## config.mk

```make
export PLATFORM = asap7
export DESIGN_NAME = uart_tx_dev
export DESIGN_NICKNAME = d
export VERILOG_FILES = /design/src/rtl/uart_tx_dev.sv
export SDC_FILE = /design/constraint.sdc
export NUM_CORES = 1
export LEC_CHECK = 0
export BUFFER_PORTS_ARGS = -buffer_cell BUFx4_ASAP7_75t_R
export CAP_MARGIN = 15
export CORE_UTILIZATION = 40
export CORNER = WC
export DETAILED_ROUTE_END_ITERATION = 16
export GPL_TIMING_DRIVEN = 0
export SLEW_MARGIN = 0
export SYNTH_ARGS = -nofsm -noshare
export SYNTH_HDL_FRONTEND = slang
export SYNTH_SLANG_ARGS = --single-unit
```

## constraint.sdc

```tcl
# times in ps, capacitances in fF
create_clock -name clk -period 1706 [get_ports clk]
set_input_delay 85.3 -clock clk [delete_from_list [all_inputs] [get_ports clk]]
set_output_delay 85.3 -clock clk [all_outputs]
set_load 1 [all_outputs]
```

## src/rtl/uart_tx_dev.sv

```systemverilog
// Bus-attached UART transmitter: CPU writes bytes into a FIFO, sent as 8N1 frames on txd.
// Define UART_TX_PARITY_EN to add an even-parity bit, enabled at run time by CTRL[1].
module uart_tx_dev #(
  parameter int          FIFO_DEPTH  = 8,
  parameter int          FIFO_AW     = 3,
  parameter logic [15:0] DEFAULT_DIV = 16'd434
) (
  input  logic        clk,
  input  logic        reset,
  input  logic [29:0] Addr,
  input  logic        WE,
  input  logic [31:0] Din,
  output logic [31:0] Dout,
  output logic        IRQ,
  output logic        txd
);

  typedef enum logic [2:0] {
    IDLE,
    START,
    DATA,
`ifdef UART_TX_PARITY_EN
    PARITY,
`endif
    STOP
  } state_t;

  state_t             state;
  logic [2:0]         bit_cnt;
  logic [15:0]        baud_cnt;
  logic [15:0]        frame_div;
  logic [7:0]         shift;
  logic [15:0]        div_reg;
  logic               irq_en;
  logic               ovf;
  logic [7:0]         mem [FIFO_DEPTH];
  logic [FIFO_AW-1:0] wr_ptr;
  logic [FIFO_AW-1:0] rd_ptr;
  logic [FIFO_AW:0]   count;
`ifdef UART_TX_PARITY_EN
  logic               par_en;
  logic               par_frame;
  logic               par_bit;
`endif

  logic [1:0] sel;
  logic       wr_data, wr_status, wr_div, wr_ctrl;
  logic       empty, full, pop, push_ok, busy, baud_done;
  logic       unused_ok;

  assign sel       = Addr[1:0];
  assign wr_data   = WE && (sel == 2'd0);
  assign wr_status = WE && (sel == 2'd1);
  assign wr_div    = WE && (sel == 2'd2);
  assign wr_ctrl   = WE && (sel == 2'd3);
  assign unused_ok = ^{Addr[29:2], Din[31:16]};

  assign empty     = (count == '0);
  assign full      = (count == (FIFO_AW+1)'(FIFO_DEPTH));
  assign pop       = (state == IDLE) && !empty;
  // A full FIFO still takes the byte when the transmitter frees a slot in the same cycle.
  assign push_ok   = wr_data && (!full || pop);
  assign busy      = (state != IDLE) || !empty;
  assign baud_done = (baud_cnt == frame_div - 16'd1);

  // NOTE: the storage array has no reset; empty/count alone decide which entries are valid.
  always_ff @(posedge clk) begin
    if (push_ok) mem[wr_ptr] <= Din[7:0];
  end

  // NOTE: sequential state uses non-blocking assignments so every flop sees pre-edge values.
  always_ff @(posedge clk or posedge reset) begin
    if (reset) begin
      wr_ptr <= '0;
      rd_ptr <= '0;
      count  <= '0;
    end else begin
      if (push_ok) wr_ptr <= wr_ptr + FIFO_AW'(1);
      if (pop)     rd_ptr <= rd_ptr + FIFO_AW'(1);
      case ({push_ok, pop})
        2'b10:   count <= count + (FIFO_AW+1)'(1);
        2'b01:   count <= count - (FIFO_AW+1)'(1);
        default: count <= count;
      endcase
    end
  end

  always_ff @(posedge clk or posedge reset) begin
    if (reset) begin
      div_reg <= DEFAULT_DIV;
      irq_en  <= 1'b0;
      ovf     <= 1'b0;
`ifdef UART_TX_PARITY_EN
      par_en  <= 1'b0;
`endif
    end else begin
      if (wr_div)  div_reg <= (Din[15:0] < 16'd2) ? 16'd2 : Din[15:0];
      if (wr_ctrl) begin
        irq_en <= Din[0];
`ifdef UART_TX_PARITY_EN
        par_en <= Din[1];
`endif
      end
      if (wr_status)                ovf <= 1'b0;
      else if (wr_data && !push_ok) ovf <= 1'b1;
    end
  end

  always_ff @(posedge clk or posedge reset) begin
    if (reset) begin
      state     <= IDLE;
      bit_cnt   <= '0;
      baud_cnt  <= '0;
      frame_div <= DEFAULT_DIV;
      shift     <= '0;
      txd       <= 1'b1;
      IRQ       <= 1'b0;
`ifdef UART_TX_PARITY_EN
      par_frame <= 1'b0;
      par_bit   <= 1'b0;
`endif
    end else begin
      IRQ <= irq_en && empty && (state == IDLE);
      case (state)
        IDLE: begin
          txd <= 1'b1;
          if (!empty) begin
            shift     <= mem[rd_ptr];
            frame_div <= div_reg;
            baud_cnt  <= '0;
            bit_cnt   <= '0;
            txd       <= 1'b0;
            state     <= START;
`ifdef UART_TX_PARITY_EN
            par_frame <= par_en;
            par_bit   <= ^mem[rd_ptr];
`endif
          end
        end
        START: begin
          if (baud_done) begin
            baud_cnt <= '0;
            txd      <= shift[0];
            state    <= DATA;
          end else begin
            baud_cnt <= baud_cnt + 16'd1;
          end
        end
        DATA: begin
          if (baud_done) begin
            baud_cnt <= '0;
            if (bit_cnt == 3'd7) begin
`ifdef UART_TX_PARITY_EN
              txd   <= par_frame ? par_bit : 1'b1;
              state <= par_frame ? PARITY : STOP;
`else
              txd   <= 1'b1;
              state <= STOP;
`endif
            end else begin
              bit_cnt <= bit_cnt + 3'd1;
              shift   <= shift >> 1;
              txd     <= shift[1];
            end
          end else begin
            baud_cnt <= baud_cnt + 16'd1;
          end
        end
`ifdef UART_TX_PARITY_EN
        PARITY: begin
          if (baud_done) begin
            baud_cnt <= '0;
            txd      <= 1'b1;
            state    <= STOP;
          end else begin
            baud_cnt <= baud_cnt + 16'd1;
          end
        end
`endif
        STOP: begin
          if (baud_done) begin
            baud_cnt <= '0;
            state    <= IDLE;
          end else begin
            baud_cnt <= baud_cnt + 16'd1;
          end
        end
        default: begin
          txd   <= 1'b1;
          state <= IDLE;
        end
      endcase
    end
  end

  always_comb begin
    Dout = '0;
    case (sel)
      2'd1: begin
        Dout[0]           = busy;
        Dout[1]           = full;
        Dout[2]           = empty;
        Dout[3]           = ovf;
        Dout[FIFO_AW+8:8] = count;
      end
      2'd2: Dout[15:0] = div_reg;
      2'd3: begin
        Dout[0] = irq_en;
`ifdef UART_TX_PARITY_EN
        Dout[1] = par_en;
`endif
      end
      default: Dout = '0;
    endcase
  end

endmodule

```

Word level (Yosys, flattened, before mapping)
Memories as Yosys holds them, arrays and structs flattened.
Cells that the tools add are included.
{ "totals": {"memories": 1, "ram_bits": 64, "word_cells": 102, "regBits": 76, "in_bits": 65, "output_inout_bits": 34} }
{ "mem_list": {"columns": ["memory", "depth", "width", "rd", "rd_clocked_by_memory_dff", "wr", "line", "text"], "rows": [
  ["mem", 8, 8, 1, 0, 1, "36", "logic [7:0] mem [FIFO_DEPTH];"]
]} }
{ "classes": {"magnitude_cmp": 1, "n_mux": 33, "n_bitwise": 2, "eq_ne": 17, "n_addsub": 7, "reduce_logical": 28} }
{ "ops": {"columns": ["operator", "count"], "rows": [
  ["two-way mux 16 bit", 3],
  ["one-hot mux 16 bit (2 select lines)", 1],
  ["two-way mux 3 bit", 8],
  ["two-way mux 8 bit", 3],
  ["adder 16 x 1 -> 16 bit (second input constant)", 1],
  ["equality test 16 bit", 1],
  ["< comparator 16 x 2 -> 1 bit (second input constant)", 1],
  ["one-hot mux 4 bit (2 select lines)", 2],
  ["one-hot mux 8 bit (2 select lines)", 1],
  ["subtractor 16 x 1 -> 16 bit (second input constant)", 1],
  ["!= test 2 bit (second input constant)", 6],
  ["one-hot mux 3 bit (2 select lines)", 2],
  ["one-hot mux 3 bit (4 select lines)", 1],
  ["adder 3 x 1 -> 3 bit (second input constant)", 3],
  ["logical AND 1 bit", 9],
  ["two-way mux 1 bit", 8],
  ["two-way mux 4 bit", 2],
  ["nonzero test 2 bit", 4],
  ["equality test 2 bit (second input constant)", 3],
  ["equality test 3 x 2 -> 1 bit (second input constant)", 2],
  ["AND reduction 5 bit", 1],
  ["adder 4 x 1 -> 4 bit (second input constant)", 1],
  ["equality test 2 x 1 -> 1 bit (second input constant)", 2],
  ["equality test 4 bit (second input constant)", 1],
  ["other kinds (16)", 21]
]} }

Longest topological paths before layout
Gate-level depths: netlist of the first run.
{ "depth": {"ltp_word": 9, "mapped_depth": 11} }

Worst setup path after synthesis of the first run
No wires, ideal clock.
{ "synth_timing": {"path_type": "register to register", "from": "register frame_div[4]", "to": "register shift[1]", "period_less_slack_ps": 594.5, "path_stages_with_launch": 10, "setup_ps": 37.4, "t_arrival_ps": 557.1, "slack_ps": 1111.5, "required_time_ps": 1668.6, "path_cell_list": "DFFASRHQNx1 -> AND4x1 -> BUFx3 -> AND5x1 -> XOR2x2 -> OR4x1 -> OR5x1 -> AO21x1 -> BUFx6f -> AOI21x1"} }
{ "synth_via": {"elab_chain_cells": 4} }
{ "synth_lines": {"columns": ["element", "line", "text"], "rows": [
  ["start, declared", "31", "logic [15:0] frame_div;"],
  ["start signal, assigned", "129", "frame_div <= div_reg;"],
  ["subtractor 16 x 1 -> 16 bit", "64", "assign baud_done = (baud_cnt == frame_div - 16'd1);"],
  ["equality test 16 bit", "64", null],
  ["!= test 2 bit (no line)", null, null],
  ["AND reduction 4 bit (no line)", null, null],
  ["end signal, assigned", "128", "shift <= mem[rd_ptr];"],
  ["end signal, assigned", "162", "shift <= shift >> 1;"],
  ["end, declared", "32", "logic [7:0] shift;"]
]} }
No other way between the ends.
A chain may end at the register's enable or synchronous reset.

Worst setup path in the final report of the first run
{ "layout_timing": {"from": "register frame_div[4]", "to": "register shift[6]"} }
The elaborated chain is that of the path after synthesis.

==> results of run 1 <==
cell usage in the layout (no fill, tap or decap), types with 3 or more instances in the layout:
cell,count
AND2x2,27
AND3x1,20
AND4x1,13
AND5x1,4
AO21x1,24
AO32x1,3
AOI21x1,29
AOI22x1,3
BUFx10,16
BUFx2,76
BUFx24,3
BUFx3,4
BUFx4,32
BUFx6f,3
DFFASRHQNx1,75
DFFHQNx1,64
INVx1,73
INVx3,3
NAND2x1,129
NOR2x1,14
OA211x2,44
OA21x2,85
OAI21x1,11
OAI22x1,5
OR2x2,11
OR3x1,36
OR4x1,10
OR5x1,7
TIEHIx1,75
TIELOx1,16
XNOR2x2,21
XOR2x2,14
stage by stage:
step | util | setup WS, ps | total power, mW | instances | instance area, um2
2_1_floorplan | - | 1112 | 0.180 | 905 | 115
5_1_grt | 0.473 | 1047 | 0.283 | 1101 | 130
6_report | 0.473 | 1067 | 0.274 | 1101 | 130
3_3_place_gp | 0.445 | 944 | 0.189 | 1058 | 122
4_1_cts | 0.471 | 1067 | 0.274 | 1093 | 129
3_5_place_dp | 0.447 | 1068 | 0.190 | 1060 | 123
kinds of logic after synthesis:
family / Yosys count
compound gates: 213
xor+xnor: 35
fa+ha+maj: 2
buf+inv: 147
flops: 139
other cells: 2
simple gates: 278
synthesized netlist by cell type (10+ instances only):
library cell	instances	share of area
AND2x2	27	0.021
AND3x1	20	0.016
AND4x1	13	0.012
AO21x1	24	0.019
AOI21x1	29	0.030
BUFx2	66	0.043
DFFASRHQNx1	75	0.26
DFFHQNx1	64	0.17
INVx1	74	0.029
NAND2x1	129	0.10
NOR2x1	14	0.011
OA211x2	44	0.046
OA21x2	85	0.078
OAI21x1	11	0.012
OR2x2	11	0.0087
OR3x1	36	0.028
OR4x1	10	0.0092
XNOR2x2	21	0.030
XOR2x2	14	0.020
per-layer routing:
layer	GRT usage	vias up	wire length, um
M6	0	0	0
M7	0	-	0
M5	0.0152	0	36
M3	0.157	265	1080
M1	-	2942	-
M2	0.194	4092	955
M4	0.0234	43	140
worst paths after layout:
path	start	slack [ps]	cells past startpoint	endpoint
worst min register to register	shift[6]$_DFFE_PP0P_	83	1	shift[6]$_DFFE_PP0P_
max in group asynchronous	reset	1527	5	div_reg[5]$_DFFE_PP1P_
worst min-delay path	reset	11	3	bit_cnt[1]$_DFFE_PP0P_
min in group clk	Din[0]	17	2	div_reg[0]$_DFFE_PP0P_
worst max-delay path	frame_div[4]$_DFFE_PP1P_	1067	9	shift[6]$_DFFE_PP0P_
worst max register to register	frame_div[4]$_DFFE_PP1P_	1067	9	shift[6]$_DFFE_PP0P_
power by group:
part | total (mW) | leakage, nW | switching (mW) | internal (mW)
combinational | 0.0670 | 1020 | 0.0250 | 0.0410
clock | 0.0855 | 122 | 0.0327 | 0.0526
sequential | 0.121 | 400 | 0.0174 | 0.103
total | 0.274 | 1540 | 0.0751 | 0.197
area by class of cell:
type / count / area [um2] / area share
Buffer: 73 / 5.60 / 0.0432
Clock buffer: 24 / 5.22 / 0.0403
Clock inverter: 8 / 1.20 / 0.00923
Inverter: 74 / 3.28 / 0.0253
Multi-Input combinational cell: 528 / 55.2 / 0.426
Sequential cell: 139 / 47.1 / 0.363
Tap cell: 122 / 3.56 / 0.0275
Tie cell: 91 / 3.98 / 0.0307
Timing Repair Buffer: 42 / 4.46 / 0.0344
worst register-to-register path, stage by stage (launching register included):
cell         delay (ps)
DFFASRHQNx1         116
AND4x1               60
BUFx3                41
AND5x1               73
XOR2x2               47
OR4x1                57
OR5x1               105
AO21x1               53
BUFx6f               36
AOI21x1              21
timing repair:
item / CTS / global route
resized for setup: 0 / 0
endpoints found under the setup margin: 0 / 0
endpoints found under the hold margin: 15 / 8
hold buffers: 1 / 8
==> results_dict.tcl, run 1 <==
set metrics [dict create \
    grt_max_degree 33 \
    hold_viol 0 \
    detail_route.iter0.violations 179 \
    ys.flop_type "DFFASRHQNx1" \
    antenna-diode-count 0 \
    period_share 0.375 \
    cts_setup_buffers 0 \
    slew_headroom 0.669 \
    synth_cell_types 42 \
    place.gp.congestion 0.549 \
    crit_fanout 9 \
    clockBufferDepth 2 \
    portBuffers 31 \
    drive_above_1_share 0.369 \
    core-area_um2 274 \
    ys_warn_count 1 \
    fillCellCount 1453 \
    post_synth.cell_area_avg_um2 0.136 \
    synth_fa_ha_area_frac 0.00302 \
    synth_area_um2 111 \
    rsz0062_at_grt "no" \
    grt_pass1_vias 6657 \
    area_delta_synth_final_pct 16.5 \
    crit_path_end_kind "flip-flop" \
    p_per_area_nw_per_um2 2110 \
    maxSlewViolCount 0 \
    post-route-min-period_ps 639 \
    worstHoldPathType "in2async" \
    tritoncts "done" \
    rows 61 \
    critPathLaunchType "flip-flop" \
    die_h_um 18.7 \
    synth_xor_area_frac 0.0505 \
    fmax_mhz 1560 \
    critPathArrivalTime_ps 732 \
    worstPathRequired_ps 1799 \
    clock_latency_ps 126 \
    ir_drop_mv 1.11 \
    outcome "complete, no violations" \
    track_usage 0.0795 \
    largest_register_ffs 64 \
    netlist_instances 816 \
    fin_nets 1032 \
    post_drt_wl_per_cell_um 2.01 \
    vias 7342 \
    grt_first_pass_wirelength_um 3480 \
    p_leak_nw 1540 \
    h-tree-depth 4 \
    hold_ws_ps 10.5 \
    overflow 0 \
    cap_violations 0 \
    cts_inserted_buffers 17 \
    cts_root_buf "BUFx4" \
    die_area_um2 349 \
    drt_pass1_iterations 4 \
    viasPerCell 6.67 \
    clk_pin_slew_ps 26 \
    setup_tns_ps 0 \
    crit_type "reg2reg" \
    setup_viol 0 \
    worst_pin_slew_ps 106 \
    crit_family "simple AND/OR/NAND/NOR gates" \
    initial_core_util 0.406 \
    synth-simple-area-share 0.231 \
    synth_compound_area_frac 0.212 \
    drc 0 \
    synth_comb_area_leader "simple AND/OR/NAND/NOR gates" \
    critPathMaxStageDelay_ps 116 \
    regMostFlops "mem" \
    pin_count 99 \
    skew_ps 9.49 \
    die_x_um 18.7 \
    ant_nets 0 \
    cp_num_buf_inv 2 \
    seq_area_frac_synth 0.423 \
    place_hpwl_um 1670 \
    ys_seq_elements 139 \
    wl_um 2210 \
    cts.sinks 139 \
    cp_cell_sequence "AND4x1 -> BUFx3 -> AND5x1 -> XOR2x2 -> OR4x1 -> OR5x1 -> AO21x1 -> BUFx6f -> AOI21x1" \
    slowest_stage "DFFASRHQNx1" \
    async_flop_share 0.540 \
]
Note: power is estimated with default switching activity, not from simulation.
==> run 2: changes to the inputs <==
- clock period: 1706 -> 640 ps (I/O delays scaled with it)
==> run 2 against run 1 <==
  * Clock skew barely moved
  * Wire length rose by 4.8%
  * Clock-buffer cell count did not move
  * Cell area rose by 2.8%
  * Clock power rose to 2.7 times the previous value
  * Critical path depth rose by 1
  * Hold slack got worse by 2.9 ps
==> results_dict.tcl, run 2 (synthesis results as in run 1) <==
set metrics [dict create \
    outcome "complete, no violations" \
    p_leak_nw 1590 \
    crit_fanout 10 \
    skew_ps 9.48 \
    track_usage 0.0826 \
    maxSlewViolCount 0 \
    grt_first_pass_wirelength_um 3610 \
    drt_pass1_iterations 4 \
    layout_commonest_cell "NAND2x1" \
    critPathLaunchType "flip-flop" \
    m3_length_um 1130 \
    hold_ws_ps 7.62 \
    h-tree-depth 4 \
    rows 61 \
    period_share 0.969 \
    fmax_mhz 1610 \
    crit_path_end_kind "flip-flop" \
    viasPerCell 6.65 \
    worst_pin_slew_ps 107 \
    post_drt_wl_per_cell_um 2.01 \
    worstHoldPathType "in2async" \
    setup_tns_ps 0 \
    regMostFlops "mem" \
    hold_viol 0 \
    initial_core_util 0.406 \
    place.gp.congestion 0.549 \
    wl_um 2310 \
    largest_register_ffs 64 \
    fillCellCount 1450 \
    pin_count 99 \
    grt_max_degree 33 \
    drive_above_1_share 0.399 \
    ir_drop_mv 2.97 \
    cts_inserted_buffers 17 \
    crit_type "reg2reg" \
    fin_nets 1081 \
    crit-reg2reg-launch "count[2]$_DFFE_PP0P_" \
    cts_root_buf "BUFx4" \
    die_area_um2 349 \
    post-route-min-period_ps 620 \
    place_hpwl_um 1670 \
    die_h_um 18.7 \
    setup_viol 0 \
    tritoncts "done" \
    m4_length_um 157 \
    rsz0062_at_grt "no" \
    portBuffers 31 \
    ant_nets 0 \
    cts.sinks 139 \
    crit_start "count[2]$_DFFE_PP0P_" \
    core-area_um2 274 \
    area_delta_synth_final_pct 19.7 \
    critPathArrivalTime_ps 722 \
    worst_slack_ps 20.2 \
    vias 7644 \
    overflow 0 \
    worstPathRequired_ps 742 \
    fin_cells 1150 \
    cp_cell_sequence "AND3x1 -> AND3x1 -> OR4x1 -> BUFx3 -> OR2x2 -> OR3x1 -> BUFx2 -> BUFx2 -> NAND2x1 -> OA21x2" \
    clockBufferDepth 2 \
    final_cell_mix "NAND2x1 (129), BUFx2 (125), OA21x2 (85)" \
    slew_headroom 0.664 \
    grt_pass1_vias 6836 \
    die_x_um 18.7 \
    p_per_area_nw_per_um2 5510 \
    detail_route.iter0.violations 235 \
    antenna-diode-count 0 \
    clk_pin_slew_ps 24 \
    clock_latency_ps 126 \
    cap_violations 0 \
    place_ws_ps 2.41 \
    ff_latch_area_um2 47.1 \
    multi_input_area_um2 55.2 \
    drc 0 \
    m2_length_um 990 \
    place_inst 1060 \
    critPathMaxStageDelay_ps 117 \
    slowest_stage "DFFASRHQNx1" \
]
run 2: cell count changes in the layout (fill, tap and decap cells not counted):
| cell | change |
|---|---|
| BUFx2 | +49 |
run 2: path summary, 6_finish.rpt:
kind,to,cells after the start,slack (ps)
max,mem[2][7]$_DFFE_PP_,10,20
min,txd$_DFFE_PP1P_,5,8
max reg2reg,mem[2][7]$_DFFE_PP_,10,20
min reg2reg,shift[6]$_DFFE_PP0P_,1,83
max in group asynchronous,div_reg[7]$_DFFE_PP1P_,6,519
min in group clk,div_reg[8]$_DFFE_PP1P_,4,8
run 2: area by class of cell:
class                      instances  area share
clock buffer                      24      0.0392
inverter                          74      0.0246
buffer                            73      0.0420
tap                              122      0.0267
clock inverter                     8     0.00898
multi-input combinational        528       0.415
sequential                       139       0.354
timing repair buffer              91      0.0603
tie                               91      0.0299
run 2: metrics by stage:
step	cell area, um2	utilization	power, mW
4_1_cts	132	0.482	0.733
3_5_place_dp	123	0.447	0.503
2_1_floorplan	115	-	0.477
6_report	133	0.486	0.734
3_3_place_gp	122	0.445	0.502
5_1_grt	133	0.486	0.756
run 2: power by group:
part	total [mW]	internal (mW)	switching, mW
Clock	0.228	0.140	0.0877
Combinational	0.183	0.113	0.0689
Sequential	0.322	0.276	0.0463
run 2: what timing repair did:
action                                  in CTS  in global routing
endpoints found under the setup margin       0                 20
hold endpoints to repair                   125                  8
hold buffers                                41                  8
gates resized for setup                      0                  0
setup buffers                                0                  9
run 2: critical path: cells and delay by family, from the launching register on:
family / cells / cell delay (ps)
AOI/OAI and AO/OA: 1 / 34
buffers and inverters: 3 / 152
DFF: 1 / 117
and+or+nand+nor: 6 / 289
run 2: per-layer routing:
| metal | GRT usage | part of all wire | vias up |
|---|---|---|---|
| M1 | - | - | 3040 |
| M2 | 0.203 | 0.43 | 4265 |
| M3 | 0.164 | 0.49 | 296 |
| M4 | 0.0228 | 0.068 | 43 |
| M5 | 0.0143 | 0.016 | 0 |
| M6 | 0 | 0 | 0 |
| M7 | 0 | 0 | - |
==> run 3: changes to the inputs <==
- MAX_ROUTING_LAYER: default -> M5
==> run 3 against run 2 <==
  * Non-clock buffer count decreased by 2
  * Via count decreased by 0.81%
  * Power decreased by 0.23%
  * Critical path depth unchanged
  * Wire length about the same
  * Setup slack got worse by 1.1 ps
  * First-iteration DRC count decreased by 6.8%
  * Fmax decreased by 0.18%
  * Sequential cell count unchanged
  * Utilization decreased by 0.053 points
==> results_dict.tcl, run 3 (synthesis results as in run 1) <==
set metrics [dict create \
    fin_cells 1148 \
    period_share 0.970 \
    ff2ff_setup_slack_ps 19 \
    cts.sinks 139 \
    critPathLaunchType "flip-flop" \
    die_x_um 18.7 \
    post_drt_wl_per_cell_um 2.01 \
    drive_above_1_share 0.398 \
    drt_pass1_iterations 4 \
    grt_max_degree 33 \
    track_usage 0.108 \
    fmax_mhz 1610 \
    portBuffers 31 \
    post_cts_resized 0 \
    crit_family "simple AND/OR/NAND/NOR gates" \
    grt_first_pass_wirelength_um 3610 \
    ir_drop_mv 2.97 \
    timing.rr.end "mem[2][7]$_DFFE_PP_" \
    crit_type "reg2reg" \
    initial_core_util 0.406 \
    ant_nets 0 \
    slowest_stage "DFFASRHQNx1" \
    vias 7582 \
    clockBufferDepth 2 \
    hold_ws_ps 7.47 \
    place.gp.congestion 0.585 \
    m2_length_um 1010 \
    rows 61 \
    slew_headroom 0.659 \
    drc 0 \
    largest_register_ffs 64 \
    die_area_um2 349 \
    cp_num_buf_inv 3 \
    place_inst 1060 \
    antenna-diode-count 0 \
    crit-reg2reg-launch "count[2]$_DFFE_PP0P_" \
    die_h_um 18.7 \
    clock_latency_ps 126 \
    p_leak_nw 1590 \
    m4_length_um 140 \
    outcome "complete, no violations" \
    overflow 0 \
    wl_um 2310 \
    regMostFlops "mem" \
    cts_root_buf "BUFx4" \
    tritoncts "done" \
    critPathMaxStageDelay_ps 117 \
    detail_route.iter0.violations 219 \
    cap_violations 0 \
    fillCellCount 1448 \
    core-area_um2 274 \
    area_delta_synth_final_pct 19.6 \
    post-route-min-period_ps 621 \
    cp_cell_sequence "AND3x1 -> AND3x1 -> OR4x1 -> BUFx3 -> OR2x2 -> OR3x1 -> BUFx2 -> BUFx2 -> NAND2x1 -> OA21x2" \
    m3_length_um 1120 \
    p_per_area_nw_per_um2 5500 \
    viasPerCell 6.60 \
    placedInstanceArea_um2 123 \
    critPathArrivalTime_ps 723 \
    hold_viol 0 \
    crit_path_end_kind "flip-flop" \
    h-tree-depth 4 \
    stdcell_area_um2 133 \
    pin_count 99 \
    clk_pin_slew_ps 24 \
    place_hpwl_um 1670 \
    fin_nets 1079 \
    reg2reg_depth 10 \
    grt_pass1_vias 6837 \
    worstPathRequired_ps 742 \
    setup_viol 0 \
    worst_pin_slew_ps 109 \
    final_cell_mix "NAND2x1 (129), BUFx2 (123), OA21x2 (85)" \
    skew_ps 9.18 \
    layout_commonest_cell "NAND2x1" \
    maxSlewViolCount 0 \
    worstHoldPathType "in2async" \
    rsz0062_at_grt "no" \
    cts_inserted_buffers 17 \
    crit_fanout 10 \
]
run 3: cell count changes in the layout (fill, tap and decap cells not counted):
cell	change
BUFx2	-2
run 3: layout make-up:
cell class              count  area [um2]  area share
well taps                 122        3.56      0.0267
clock inverters             8        1.20     0.00899
plain buffers              73        5.60      0.0421
inverters                  74        3.28      0.0247
repair buffers             89        7.89      0.0593
tie cells                  91        3.98      0.0299
multi-input cells         528        55.2       0.415
flip-flops and latches    139        47.1       0.354
clock buffers              24        5.22      0.0392
run 3: report_power, final:
group / total (mW) / leakage, nW / internal, mW / switching [mW]
Sequential: 0.323 / 400 / 0.276 / 0.0465
Combinational: 0.181 / 1070 / 0.112 / 0.0681
Clock: 0.228 / 122 / 0.140 / 0.0877
run 3: repair_timing:
| action | in CTS | in global routing |
|---|---|---|
| endpoints found under the setup margin | 0 | 18 |
| hold buffers | 41 | 8 |
| setup buffers | 0 | 7 |
| hold endpoints to repair | 125 | 8 |
run 3: through the flow:
stage               utilization  power [mW]  TNS, ps  worst slack (ps)
floorplan                     -       0.477        0              45.5
global placement          0.445       0.502     -724             -68.7
detailed placement        0.447       0.503        0              2.36
CTS                       0.482       0.733        0             0.475
global route              0.486       0.755        0             0.187
finish                    0.486       0.732        0              19.0
run 3: how the worst max path moves through the flow:
stage	from	endpoint	cells after the start	slack, ps
6_report	count[2]$_DFFE_PP0P_	mem[2][7]$_DFFE_PP_	10	19
5_1_grt	count[2]$_DFFE_PP0P_	mem[4][6]$_DFFE_PP_	10	0.2
4_1_cts	frame_div[4]$_DFFE_PP1P_	shift[6]$_DFFE_PP0P_	9	0.5
3_5_place_dp	frame_div[4]$_DFFE_PP1P_	shift[6]$_DFFE_PP0P_	9	2
3_3_place_gp	reset	div_reg[5]$_DFFE_PP1P_	2	-69
2_1_floorplan	frame_div[4]$_DFFE_PP1P_	shift[1]$_DFFE_PP0P_	9	46
run 3: per-layer routing:
layer,vias up,global-route usage,share of wire
M2,4220,0.203,0.43
M6,0,-,0
M3,278,0.164,0.48
M4,48,0.0225,0.061
M5,0,0.0148,0.019
M1,3036,-,-
M7,-,-,0
run 3: worst min-delay path, delay by kind of cell:
| kind | cells | cell delay, ps |
|---|---|---|
| buffers and inverters | 5 | 136 |
